===== config.mk =====
export PLATFORM = ihp-sg13g2
export DESIGN_NAME = mc_controller
export DESIGN_NICKNAME = d
export VERILOG_FILES = /design/src/rtl/mc_pkg.sv /design/src/rtl/mc_output_decode.sv /design/src/rtl/mc_controller.sv
export SDC_FILE = /design/constraint.sdc
export NUM_CORES = 1
export LEC_CHECK = 0
export ABC_CLOCK_PERIOD_IN_PS = 900
export BUFFER_PORTS_ARGS = -buffer_cell sg13g2_buf_2
export CELL_PAD_IN_SITES_DETAIL_PLACEMENT = 0
export CELL_PAD_IN_SITES_GLOBAL_PLACEMENT = 1
export CORE_AREA = 25 25 88 91
export DETAILED_ROUTE_END_ITERATION = 6
export DIE_AREA = 0 0 113 116
export PLACE_DENSITY_LB_ADDON = 0.08
export SYNTH_ARGS = -nofsm -noshare
export SYNTH_HDL_FRONTEND = slang
export SYNTH_SLANG_ARGS = --single-unit

===== constraint.sdc =====
create_clock -name clk -period 0.9 [get_ports clk]
set_input_delay 0.18 -clock clk [delete_from_list [all_inputs] [get_ports clk]]
set_output_delay 0.18 -clock clk [all_outputs]
set_load 0.01 [all_outputs]

===== src/rtl/mc_pkg.sv =====
// mc_pkg: shared state encoding, opcodes and datapath select encodings for mc_controller
package mc_pkg;
  typedef enum logic [3:0] {
    S_FETCH    = 4'd0,
    S_DECODE   = 4'd1,
    S_EXEC_R   = 4'd2,
    S_WB_R     = 4'd3,
    S_MEM_ADDR = 4'd4,
    S_MEM_RD   = 4'd5,
    S_WB_LD    = 4'd6,
    S_MEM_WR   = 4'd7,
    S_BRANCH   = 4'd8,
    S_JAL      = 4'd9,
    S_HALT     = 4'd10
  } state_t;
  localparam logic [3:0] OP_ADD   = 4'b0000;
  localparam logic [3:0] OP_STORE = 4'b1001;
  localparam logic [3:0] OP_LOAD  = 4'b1010;
  localparam logic [3:0] OP_BEQ   = 4'b1011;
  localparam logic [3:0] OP_JAL   = 4'b1101;
  localparam logic [1:0] SRCB_RB   = 2'b00;
  localparam logic [1:0] SRCB_ONE  = 2'b01;
  localparam logic [1:0] SRCB_IMM6 = 2'b10;
  localparam logic [1:0] SRCB_IMM9 = 2'b11;
  localparam logic [1:0] ALU_ADD = 2'b00;
  localparam logic [1:0] ALU_SUB = 2'b01;
  localparam logic [1:0] MTR_ALU = 2'b00;
  localparam logic [1:0] MTR_MDR = 2'b01;
  localparam logic [1:0] MTR_PC  = 2'b10;
  function automatic logic is_legal(input logic [3:0] op);
    return op inside {OP_ADD, OP_STORE, OP_LOAD, OP_BEQ, OP_JAL};
  endfunction
endpackage


===== src/rtl/mc_output_decode.sv =====
// mc_output_decode: combinational map from state, opcode and zero to control strobes and selects
module mc_output_decode
  import mc_pkg::*;
(
  input  state_t     i_state,
  input  logic [3:0] i_opcode,
  input  logic       i_zero,
  output logic       o_pc_en,
  output logic       o_ir_write,
  output logic       o_mem_write,
  output logic       o_reg_write,
  output logic       o_iord,
  output logic       o_alusrca,
  output logic [1:0] o_alusrcb,
  output logic [1:0] o_aluop,
  output logic       o_regdst,
  output logic [1:0] o_memtoreg,
  output logic       o_pcsrc,
  output logic       o_illegal
);
  // per-state controls; anything a state does not name stays at zero
  always_comb begin
    o_pc_en     = 1'b0;
    o_ir_write  = 1'b0;
    o_mem_write = 1'b0;
    o_reg_write = 1'b0;
    o_iord      = 1'b0;
    o_alusrca   = 1'b0;
    o_alusrcb   = SRCB_RB;
    o_aluop     = ALU_ADD;
    o_regdst    = 1'b0;
    o_memtoreg  = MTR_ALU;
    o_pcsrc     = 1'b0;
    o_illegal   = 1'b0;
    case (i_state)
      S_FETCH: begin
        o_ir_write = 1'b1;
        o_pc_en    = 1'b1;
        o_alusrcb  = SRCB_ONE;
      end
      S_DECODE: begin
        o_alusrcb = (i_opcode == OP_JAL) ? SRCB_IMM9 : SRCB_IMM6;
        o_illegal = !is_legal(i_opcode);
      end
      S_EXEC_R: o_alusrca = 1'b1;
      S_WB_R: o_reg_write = 1'b1;
      S_MEM_ADDR: begin
        o_alusrca = 1'b1;
        o_alusrcb = SRCB_IMM6;
      end
      S_MEM_RD: o_iord = 1'b1;
      S_WB_LD: begin
        o_reg_write = 1'b1;
        o_regdst    = 1'b1;
        o_memtoreg  = MTR_MDR;
      end
      S_MEM_WR: begin
        o_iord      = 1'b1;
        o_mem_write = 1'b1;
      end
      S_BRANCH: begin
        o_alusrca = 1'b1;
        o_aluop   = ALU_SUB;
        o_pcsrc   = 1'b1;
        o_pc_en   = i_zero;
      end
      S_JAL: begin
        o_reg_write = 1'b1;
        o_regdst    = 1'b1;
        o_memtoreg  = MTR_PC;
        o_pcsrc     = 1'b1;
        o_pc_en     = 1'b1;
      end
      default: ;
    endcase
  end
endmodule


===== src/rtl/mc_controller.sv =====
// mc_controller: multicycle CPU control FSM; define ILLEGAL_TRAP_EN to halt on illegal opcodes
module mc_controller
  import mc_pkg::*;
(
  input  logic        clk,
  input  logic        reset,
  input  logic [15:0] instr,
  input  logic        zero,
  input  logic        carry,
  output logic        pc_en,
  output logic        ir_write,
  output logic        mem_write,
  output logic        reg_write,
  output logic        iord,
  output logic        alusrca,
  output logic [1:0]  alusrcb,
  output logic [1:0]  aluop,
  output logic        regdst,
  output logic [1:0]  memtoreg,
  output logic        pcsrc,
  output logic [3:0]  state,
  output logic        illegal
);
  state_t     r_state, w_next;
  logic       r_c, r_z;
  logic [3:0] w_op;
  logic [1:0] w_cz;
  logic       w_add_go;
  logic       w_pc_en, w_ir_write, w_mem_write, w_reg_write, w_illegal;
  logic       w_unused;
  assign w_op     = instr[15:12];
  assign w_cz     = instr[1:0];
  assign w_unused = ^instr[11:2];
  assign w_add_go = (w_cz == 2'b00) | ((w_cz == 2'b10) & r_c) | ((w_cz == 2'b01) & r_z);
  // state and flag registers; flags only capture the ALU result of an executed ADD
  always_ff @(posedge clk) begin
    if (reset) begin
      r_state <= S_FETCH;
      r_c     <= 1'b0;
      r_z     <= 1'b0;
    end else begin
      r_state <= w_next;
      if (r_state == S_EXEC_R) begin
        r_c <= carry;
        r_z <= zero;
      end
    end
  end
  // next-state selection
  always_comb begin
    w_next = S_FETCH;
    case (r_state)
      S_FETCH: w_next = S_DECODE;
      S_DECODE: begin
        case (w_op)
          OP_ADD:            w_next = w_add_go ? S_EXEC_R : S_FETCH;
          OP_LOAD, OP_STORE: w_next = S_MEM_ADDR;
          OP_BEQ:            w_next = S_BRANCH;
          OP_JAL:            w_next = S_JAL;
`ifdef ILLEGAL_TRAP_EN
          default:           w_next = S_HALT;
`else
          default:           w_next = S_FETCH;
`endif
        endcase
      end
      S_EXEC_R:   w_next = S_WB_R;
      S_MEM_ADDR: w_next = (w_op == OP_LOAD) ? S_MEM_RD : S_MEM_WR;
      S_MEM_RD:   w_next = S_WB_LD;
      S_HALT:     w_next = S_HALT;
      default:    w_next = S_FETCH;
    endcase
  end
  mc_output_decode u_dec (
    .i_state     (r_state),
    .i_opcode    (w_op),
    .i_zero      (zero),
    .o_pc_en     (w_pc_en),
    .o_ir_write  (w_ir_write),
    .o_mem_write (w_mem_write),
    .o_reg_write (w_reg_write),
    .o_iord      (iord),
    .o_alusrca   (alusrca),
    .o_alusrcb   (alusrcb),
    .o_aluop     (aluop),
    .o_regdst    (regdst),
    .o_memtoreg  (memtoreg),
    .o_pcsrc     (pcsrc),
    .o_illegal   (w_illegal)
  );
  assign pc_en     = w_pc_en & ~reset;
  assign ir_write  = w_ir_write & ~reset;
  assign mem_write = w_mem_write & ~reset;
  assign reg_write = w_reg_write & ~reset;
  assign illegal   = w_illegal & ~reset;
  assign state     = r_state;
endmodule


== After elaboration in Yosys (flattened, before gate mapping) ==
Cells that the tools add are included.

* Bits in registers: 6
* Output and inout bits: 19
* Word-level logic and storage cells: 58
* Input bits: 20

* Mux-type cells: 17
* Bitwise logic cells: 10
* Reductions and logical operators: 12
* Equal/unequal tests: 16

{| class="wikitable"
|+ Operators by type and width
! cell !! count
|-
| $eq A4 B4 Y1 const B || 7
|-
| $pmux W4 S6 || 1
|-
| $eq A4 B3 Y1 const B || 4
|-
| $pmux W4 S4 || 1
|-
| $mux W1 || 10
|-
| $reduce_or A2 Y1 || 5
|-
| $eq A4 B2 Y1 const B || 2
|-
| $logic_not A4 Y1 || 2
|-
| $and A1 B1 Y1 || 7
|-
| $pmux W2 S3 || 1
|-
| $reduce_or A3 Y1 || 2
|-
| $reduce_bool A5 Y1 || 1
|-
| $eq A4 B1 Y1 const B || 1
|-
| $mux W2 || 2
|-
| $pmux W2 S2 || 1
|-
| $eq A2 B1 Y1 const B || 1
|-
| $eq A2 B2 Y1 const B || 1
|-
| $logic_not A2 Y1 || 1
|-
| $or A1 B1 Y1 || 2
|-
| $pmux W1 S2 || 1
|-
| $logic_not A1 Y1 || 1
|-
| $not A1 Y1 || 1
|}

== Logic depth before layout (Yosys ltp) ==
Gate-level depths: netlist of run 1.

* Depth in word-level cells: 7
* Depth in mapped cells: 5
* Gate-level depth less buffers: 4

== Cells and area by module ==
A second synthesis of run 1 with hierarchy kept.

* Cells, all modules: 87
* Area, all modules: 1083.1 um^2

{| class="wikitable"
|+ Modules (own cells, without submodules)
! module !! cells each !! seq. area each (um^2) !! area each (um^2) !! instances
|-
| mc_controller || 52 || 293.9 || 723.9 || 1
|-
| mc_output_decode || 35 || 0.0 || 359.3 || 1
|}

== Least setup slack after synthesis of run 1 ==
Ideal clock, no wire load.

* Path kind: register -> output
* Start point: reg r_state[1], in the netlist state[1]
* End point: out regdst
* Setup slack: 0.002 ns
* Data arrival time: 0.718 ns
* Stages on the path, launching flop included: 5
* Path buffers: 0
* Data required time: 0.720 ns
* Cells stage by stage: dfrbpq_1 > nor2_1 > and2_1 > and2_1 > nand2b_1

* Longest elaborated chain between the ends: 3

{| class="wikitable"
|+ Ends and longest elaborated chain
! what !! line !! text
|-
| start: declaration || mc_controller.sv:24 || <nowiki>state_t r_state, w_next;</nowiki>
|-
| start signal: assignment || mc_controller.sv:42 || <nowiki>r_state <= w_next;</nowiki>
|-
| $eq A4 B3 Y1 / $eq A4 B4 Y1 (equally long branches) || mc_output_decode.sv:35 || <nowiki>case (i_state)</nowiki>
|-
| $reduce_or A2 Y1 (no line) (*) || - ||
|-
| $mux W1 (*) || mc_output_decode.sv:35 ||
|-
| end: declaration || mc_controller.sv:18 || <nowiki>output logic regdst,</nowiki>
|}

Every way passes the cells marked *; elsewhere a longest branch is shown, timed or not.

== Worst setup path after layout of run 1 ==
* Start point: reg r_state[3], in the netlist state[3]
* End point: out regdst

Same word-level chain as after synthesis.

==> metrics, run 1 <==
CP most frequent cell and2_1; main area contributors after synthesis dfrbpq_1, a21oi_1, nor2b_1; cell family with most CP delay simple AND/OR/NAND/NOR gates; worst skew pair latency 0.14 ns; area delta synth->final 66.4%; DRC Markers 0; Slew headroom between 80% and 90%; Tap Count 0; Req. time, crit path 0.72 ns; Hold EP r_c; Final WS setup -0.107 ns; Final nets around 180; most common cell in the netlist a21oi_1; Die X around 110 um; GRT Residual Overflow 0; synthesized area 1070 sq um; initial antenna violation count 0; leakage approximately 150 nW; Overall Global Routing Usage 3.40%; Metal4 Use GR 0%; launch point of the worst reg-to-reg path state[3]; crit path buf inv count 2; Cells after Synth 82; crit-path cells buf_1, and2_1, and2_1, nand2b_1, buf_2; max-fanout violation count 0; PwrDens 401 nW/um^2; hold_buf cts 0; largest net degree at the start of global routing 9; combinational power share roughly 30%; status finished with violations; CP max stage delay between 0.2 and 0.25 ns; Worst Setup Start Kind flip-flop; Sw Share between 20% and 30%; failing checks negative setup slack; Reg-to-Reg End state[1]; crit-path max FO 8; row cnt 17; Hold WC Path Type in2reg; Final min period ~1.0 ns; clock buffer depth 2; most frequent cells after synthesis a21oi_1, nand2_1, nor2_1, nor2b_1; routability cong. ~0.53; Vias/cell 4.74; H-tree lvl count 1; antenna viol nets, final 0; Net Switching between 150 and 200 uW; internal power between 500 and 600 uW; First DRT Iteration DRCs 31; crit end category primary output; r2r worst-path depth 7; Slew @ Worst Pin 0.277 ns; leading area contributor after synthesis dfrbpq_1; FF-to-FF setup slack roughly 0.020 ns; beginning of the worst hold path carry; Filler cells between 200 and 300; GR Util Metal3 6.19%; clock sinks 6; Mean Syn Cell Area 13.1 sq um; first drt pass iteration count 3; total CTS buffers 3; primary flip-flop cell chosen by synthesis mapping dfrbpq_1; num ports 39; Die Span Y about 120 um; GR peak layer Metal2; die area ~13000 sq um; TritonCTS clock tree done; unrepaired setup endpoints after global routing yes; vias in the first global route slightly above 800; final wirelength 3070 um; Crit Path Class reg2out; fin. max-slew vios 0; Seq/Total Area, Yosys around 27%; sequential power share 53.1%; maxcap violations 0; vias post-DR 740; critical path arrival roughly 0.83 ns; Crit-path slowest cell dfrbpq_2; Root Buffer buf_2; final hold vios 0; CORE AREA about 4000 sq um; Ys Warns 1; PortBufs 27; Starting Density between 20% and 30%; Clock Power Share between 10% and 20%; Period Utilization, post-route 112%; Final Core Density around 44%; share of layout cells above drive strength 1 approximately two fifths; count of cell types in the netlist 27; Clk pin slew, worst setup/hold paths 0.04 ns; f_max between 900 and 1000 MHz; grt Metal2 use between 7 and 8%; dpl hpwl between 2000 and 3000 um; n_diodes 0; Routed WL per cell between 15 and 20 um; total power slightly above 700 uW; Final TNS setup -0.852 ns; Hold Crit Depth 3; post-synth top area share a little over a quarter; Worst Skew ~0.0011 ns; first-pass GRT wire length about 5000 um; register bit total from synthesis 6; Final setup viols 13; Max VDD drop between 8000 and 9000 uV
[cells by family (layout without fill, tap and decap cells)]
kind of cell | Yosys count | after routing | share of synthesized area, %
other | 2 | 7 | 1.36
buffers and inverters | 11 | 80 | 13.2
and+or+nand+nor | 46 | 46 | 41.0
xor gates and xnor gates | 4 | 4 | 5.42
DFF | 6 | 6 | 27.5
AOI/OAI and AO/OA | 13 | 13 | 11.5
[stage by stage]
stage | area [sq um] | cells | hold slack, ns | setup WS [ns]
floorplan | 1110 | 87 | 0.233 | 0.00193
global placement | 1530 | 145 | 0.303 | -0.0514
detailed placement | 1530 | 145 | 0.297 | -0.0584
CTS | 1720 | 157 | 0.210 | -0.119
global route | 1780 | 156 | 0.203 | -0.177
finish | 1780 | 156 | 0.214 | -0.107
[area by class of cell]
class / instances / area (sq um) / share of cell area, %
flip-flops and latches: 6 / 301 / 16.9
inverters: 6 / 32.7 / 1.83
tie cells: 7 / 50.8 / 2.85
clock buffers: 3 / 27.2 / 1.53
repair buffers: 71 / 679 / 38.1
multi-input cells: 63 / 691 / 38.8
[sequential cells by signal, indices dropped and copies added, names as in the netlist]
name and cells:
r_c 1, r_z 1, state 4
[routing by layer]
layer	wire length, um	vias up
Metal5	0	-
Metal4	0	0
Metal3	1510	0
Metal2	1560	322
Metal1	-	418
[worst register-to-register path, stage delays in order, from the launching register on]
cell      delay [ns]
dfrbpq_2        0.23
buf_1           0.08
nor2_1          0.07
and2_1          0.11
buf_1           0.07
buf_1           0.06
o21ai_1         0.06
a21oi_1         0.07
[power by group through the flow]
stage / registers, mW / logic, mW / clock network, mW
floorplan: 0.383 / 0.0904 / 0
CTS: 0.378 / 0.209 / 0.128
detailed placement: 0.379 / 0.185 / 0
global route: 0.379 / 0.239 / 0.144
global placement: 0.379 / 0.184 / 0
finish: 0.379 / 0.214 / 0.121
[timing repair]
item                                    in CTS  in global routing
setup buffers                                9                  3
resized for setup                           17                 14
pin swaps                                   10                 10
endpoints found under the setup margin      14                 19
[worst max path at each step]
stage,startpoint,end,cells after the start
floorplan,state[1],regdst,4
global placement,instr[13],illegal,6
detailed placement,instr[13],illegal,6
CTS,state[1],reg_write,6
global route,state[3],regdst,5
finish,state[3],regdst,5
[layout by cell type, fill, tap and decap left out, types with 5 or more instances in the layout]
cell	instances
buf_8	6
nor2b_1	6
a21oi_1	5
inv_1	6
and2_1	5
buf_2	35
buf_1	32
tiehi	6
Power figures use the tool's default switching activity.
==> inputs of run 2 (changes only) <==
--- a/config.mk
+++ b/config.mk
@@ -9,10 +9,10 @@
 export BUFFER_PORTS_ARGS = -buffer_cell sg13g2_buf_2
 export CELL_PAD_IN_SITES_DETAIL_PLACEMENT = 0
 export CELL_PAD_IN_SITES_GLOBAL_PLACEMENT = 1
-export CORE_AREA = 25 25 88 91
+export CORE_AREA = 18 18 81 84
 export DETAILED_ROUTE_END_ITERATION = 6
-export DIE_AREA = 0 0 113 116
-export PLACE_DENSITY_LB_ADDON = 0.08
+export DIE_AREA = 0 0 99 102
+export PLACE_DENSITY_LB_ADDON = 0.1
 export SYNTH_ARGS = -nofsm -noshare
 export SYNTH_HDL_FRONTEND = slang
 export SYNTH_SLANG_ARGS = --single-unit
==> metrics, run 2 (same netlist as run 1, synthesis figures left out) <==
row cnt 17 (unchanged); f_max 994 MHz (was 993 MHz); Final setup viols 14 (was 13); critical path arrival 0.83 ns (about the same); max-fanout violation count 0 (unchanged); num ports 39 (unchanged); crit-path cells buf_8, xnor2_1, nor2_2, nand2_1, a21oi_1, buf_2 (was buf_1, and2_1, and2_1, nand2b_1, buf_2); Crit Path Class reg2out (unchanged); hold_buf cts 0 (unchanged); Die Span Y 102 um (was 116 um); Final Core Density 45.7% (was 44.4%); CP max stage delay 0.20 ns (was 0.24 ns); total power 714 uW (about the same); r2r worst-path depth 7 (unchanged); Final WS setup -0.106 ns (was -0.107 ns); Root Buffer buf_2 (unchanged); leakage 146 nW (about the same); Req. time, crit path 0.72 ns (about the same); beginning of the worst hold path carry (unchanged); Final min period 1.01 ns (about the same); maxcap violations 0 (unchanged); commonest non-fill, non-tap cells in the layout buf_2, buf_1, a21oi_1, tiehi (was buf_2, buf_1); PortBufs 27 (unchanged); die area 10100 sq um (was 13100 sq um); share of layout cells above drive strength 1 44.5% (was 41.7%); Routed WL per cell 18.9 um (was 19.7 um); clock sinks 6 (unchanged); initial antenna violation count 0 (unchanged); Slew headroom 87.4% (was 88.9%); final wirelength 2930 um (was 3070 um); total CTS buffers 3 (unchanged); GRT Residual Overflow 0 (unchanged); worst skew pair latency 0.14 ns (about the same); Worst Skew 0.000789 ns (was 0.00107 ns); crit end category primary output (unchanged); Hold Crit Depth 3 (unchanged); Die X 99 um (was 113 um); Starting Density 26.7% (unchanged); Crit-path slowest cell dfrbpq_2 (unchanged); status finished with violations (unchanged); Period Utilization, post-route 112% (about the same); failing checks negative setup slack (unchanged); Hold WC Path Type in2reg (unchanged); clock buffer depth 2 (unchanged); TritonCTS clock tree done (unchanged); area delta synth->final 71.0% (was 66.4%); dpl hpwl 2390 um (was 2590 um); Final nets 177 (was 178); Filler cells 271 (was 275); largest net degree at the start of global routing 9 (unchanged); antenna viol nets, final 0 (unchanged); Placed Area 1470 sq um (was 1530 sq um); Hold EP r_c (unchanged); Vias/cell 4.68 (was 4.74); max FFs per register 4 (unchanged); Slew @ Worst Pin 0.316 ns (was 0.277 ns); Reg-to-Reg End state[1] (unchanged); unrepaired setup endpoints after global routing yes (unchanged); design area 1830 sq um (was 1780 sq um); First DRT Iteration DRCs 33 (was 31); crit-path max FO 3 (was 8); first drt pass iteration count 4 (was 3); H-tree lvl count 1 (unchanged); DRC Markers 0 (unchanged); routability cong. 0.507 (was 0.528); fin. max-slew vios 0 (unchanged); launch point of the worst reg-to-reg path state[1] (was state[3]); Tap Count 0 (unchanged); Worst Setup Start Kind flip-flop (unchanged); vias post-DR 725 (was 740); CORE AREA 4010 sq um (unchanged); final hold vios 0 (unchanged); Clk pin slew, worst setup/hold paths 0.04 ns (about the same); first-pass GRT wire length 4670 um (was 4930 um); vias in the first global route 778 (was 822); Overall Global Routing Usage 4.17% (was 3.40%); n_diodes 0 (unchanged); FF-to-FF setup slack 0 ns (was 0.02 ns); PwrDens 390 nW/um^2 (was 401 nW/um^2); commonest non-fill, non-tap cell in the layout buf_2 (unchanged); Max VDD drop 2220 uV (was 8620 uV)
## run 2: cell count changes in the layout (fill, tap and decap cells not counted), moves of 2 or more
cell and change:
buf_2 +2, nor2b_1 -2, buf_8 -2, nor2b_2 +2
buf_1 -3, buf_16 +2
## run 2: per-stage QoR
stage / cells / setup TNS [ns] / hold slack (ns) / setup WS [ns]
floorplan: 87 / 0 / 0.233 / 0.00193
global placement: 138 / -0.172 / 0.303 / -0.0642
detailed placement: 138 / -0.203 / 0.297 / -0.0694
CTS: 150 / -1.01 / 0.216 / -0.122
global route: 155 / -2.17 / 0.229 / -0.183
finish: 155 / -0.864 / 0.229 / -0.106
## run 2: critical path, delay by kind of cell (launching register included)
kind                      cells  cell delay [ns]
buffers and inverters         2             0.18
xor gates and xnor gates      1             0.10
DFF                           1             0.20
and+or+nand+nor               2             0.12
AOI/OAI and AO/OA             1             0.08
## run 2: repair_timing
action | CTS | global route
resized for setup | 23 | 15
setup buffers | 10 | 6
setup endpoints to repair | 14 | 20
pin swaps | 13 | 9
## run 2: area by class of cell
class	instances	area (sq um)	share of cell area [%]
flip-flops and latches	6	299	16.4
clock buffers	3	27.2	1.49
tie cells	7	50.8	2.78
inverters	6	34.5	1.88
multi-input cells	63	700	38.3
repair buffers	70	719	39.2
## run 2: per-layer routing
layer	track usage [%]	part of all wire [%]	vias to the layer above	routed length, um
Metal1	-	-	418	-
Metal2	9.73	53	305	1540
Metal3	7.17	47	2	1390
Metal4	0	0.17	0	5
Metal5	0	0	-	0
## run 2: power breakdown
part           switching [mW]  total [mW]  internal (mW)
Combinational           0.101       0.215          0.114
Clock                  0.0537       0.119         0.0652
Sequential            0.00725       0.380          0.373
Total                   0.162       0.714          0.552
## run 2: worst max path at each step
stage / endpoint / slack [ns] / from
finish: reg_write / -0.11 / state[1]
global route: reg_write / -0.18 / state[1]
detailed placement: illegal / -0.07 / instr[13]
CTS: reg_write / -0.12 / state[1]
global placement: alusrcb[0] / -0.06 / instr[12]
floorplan: regdst / 0.002 / state[1]
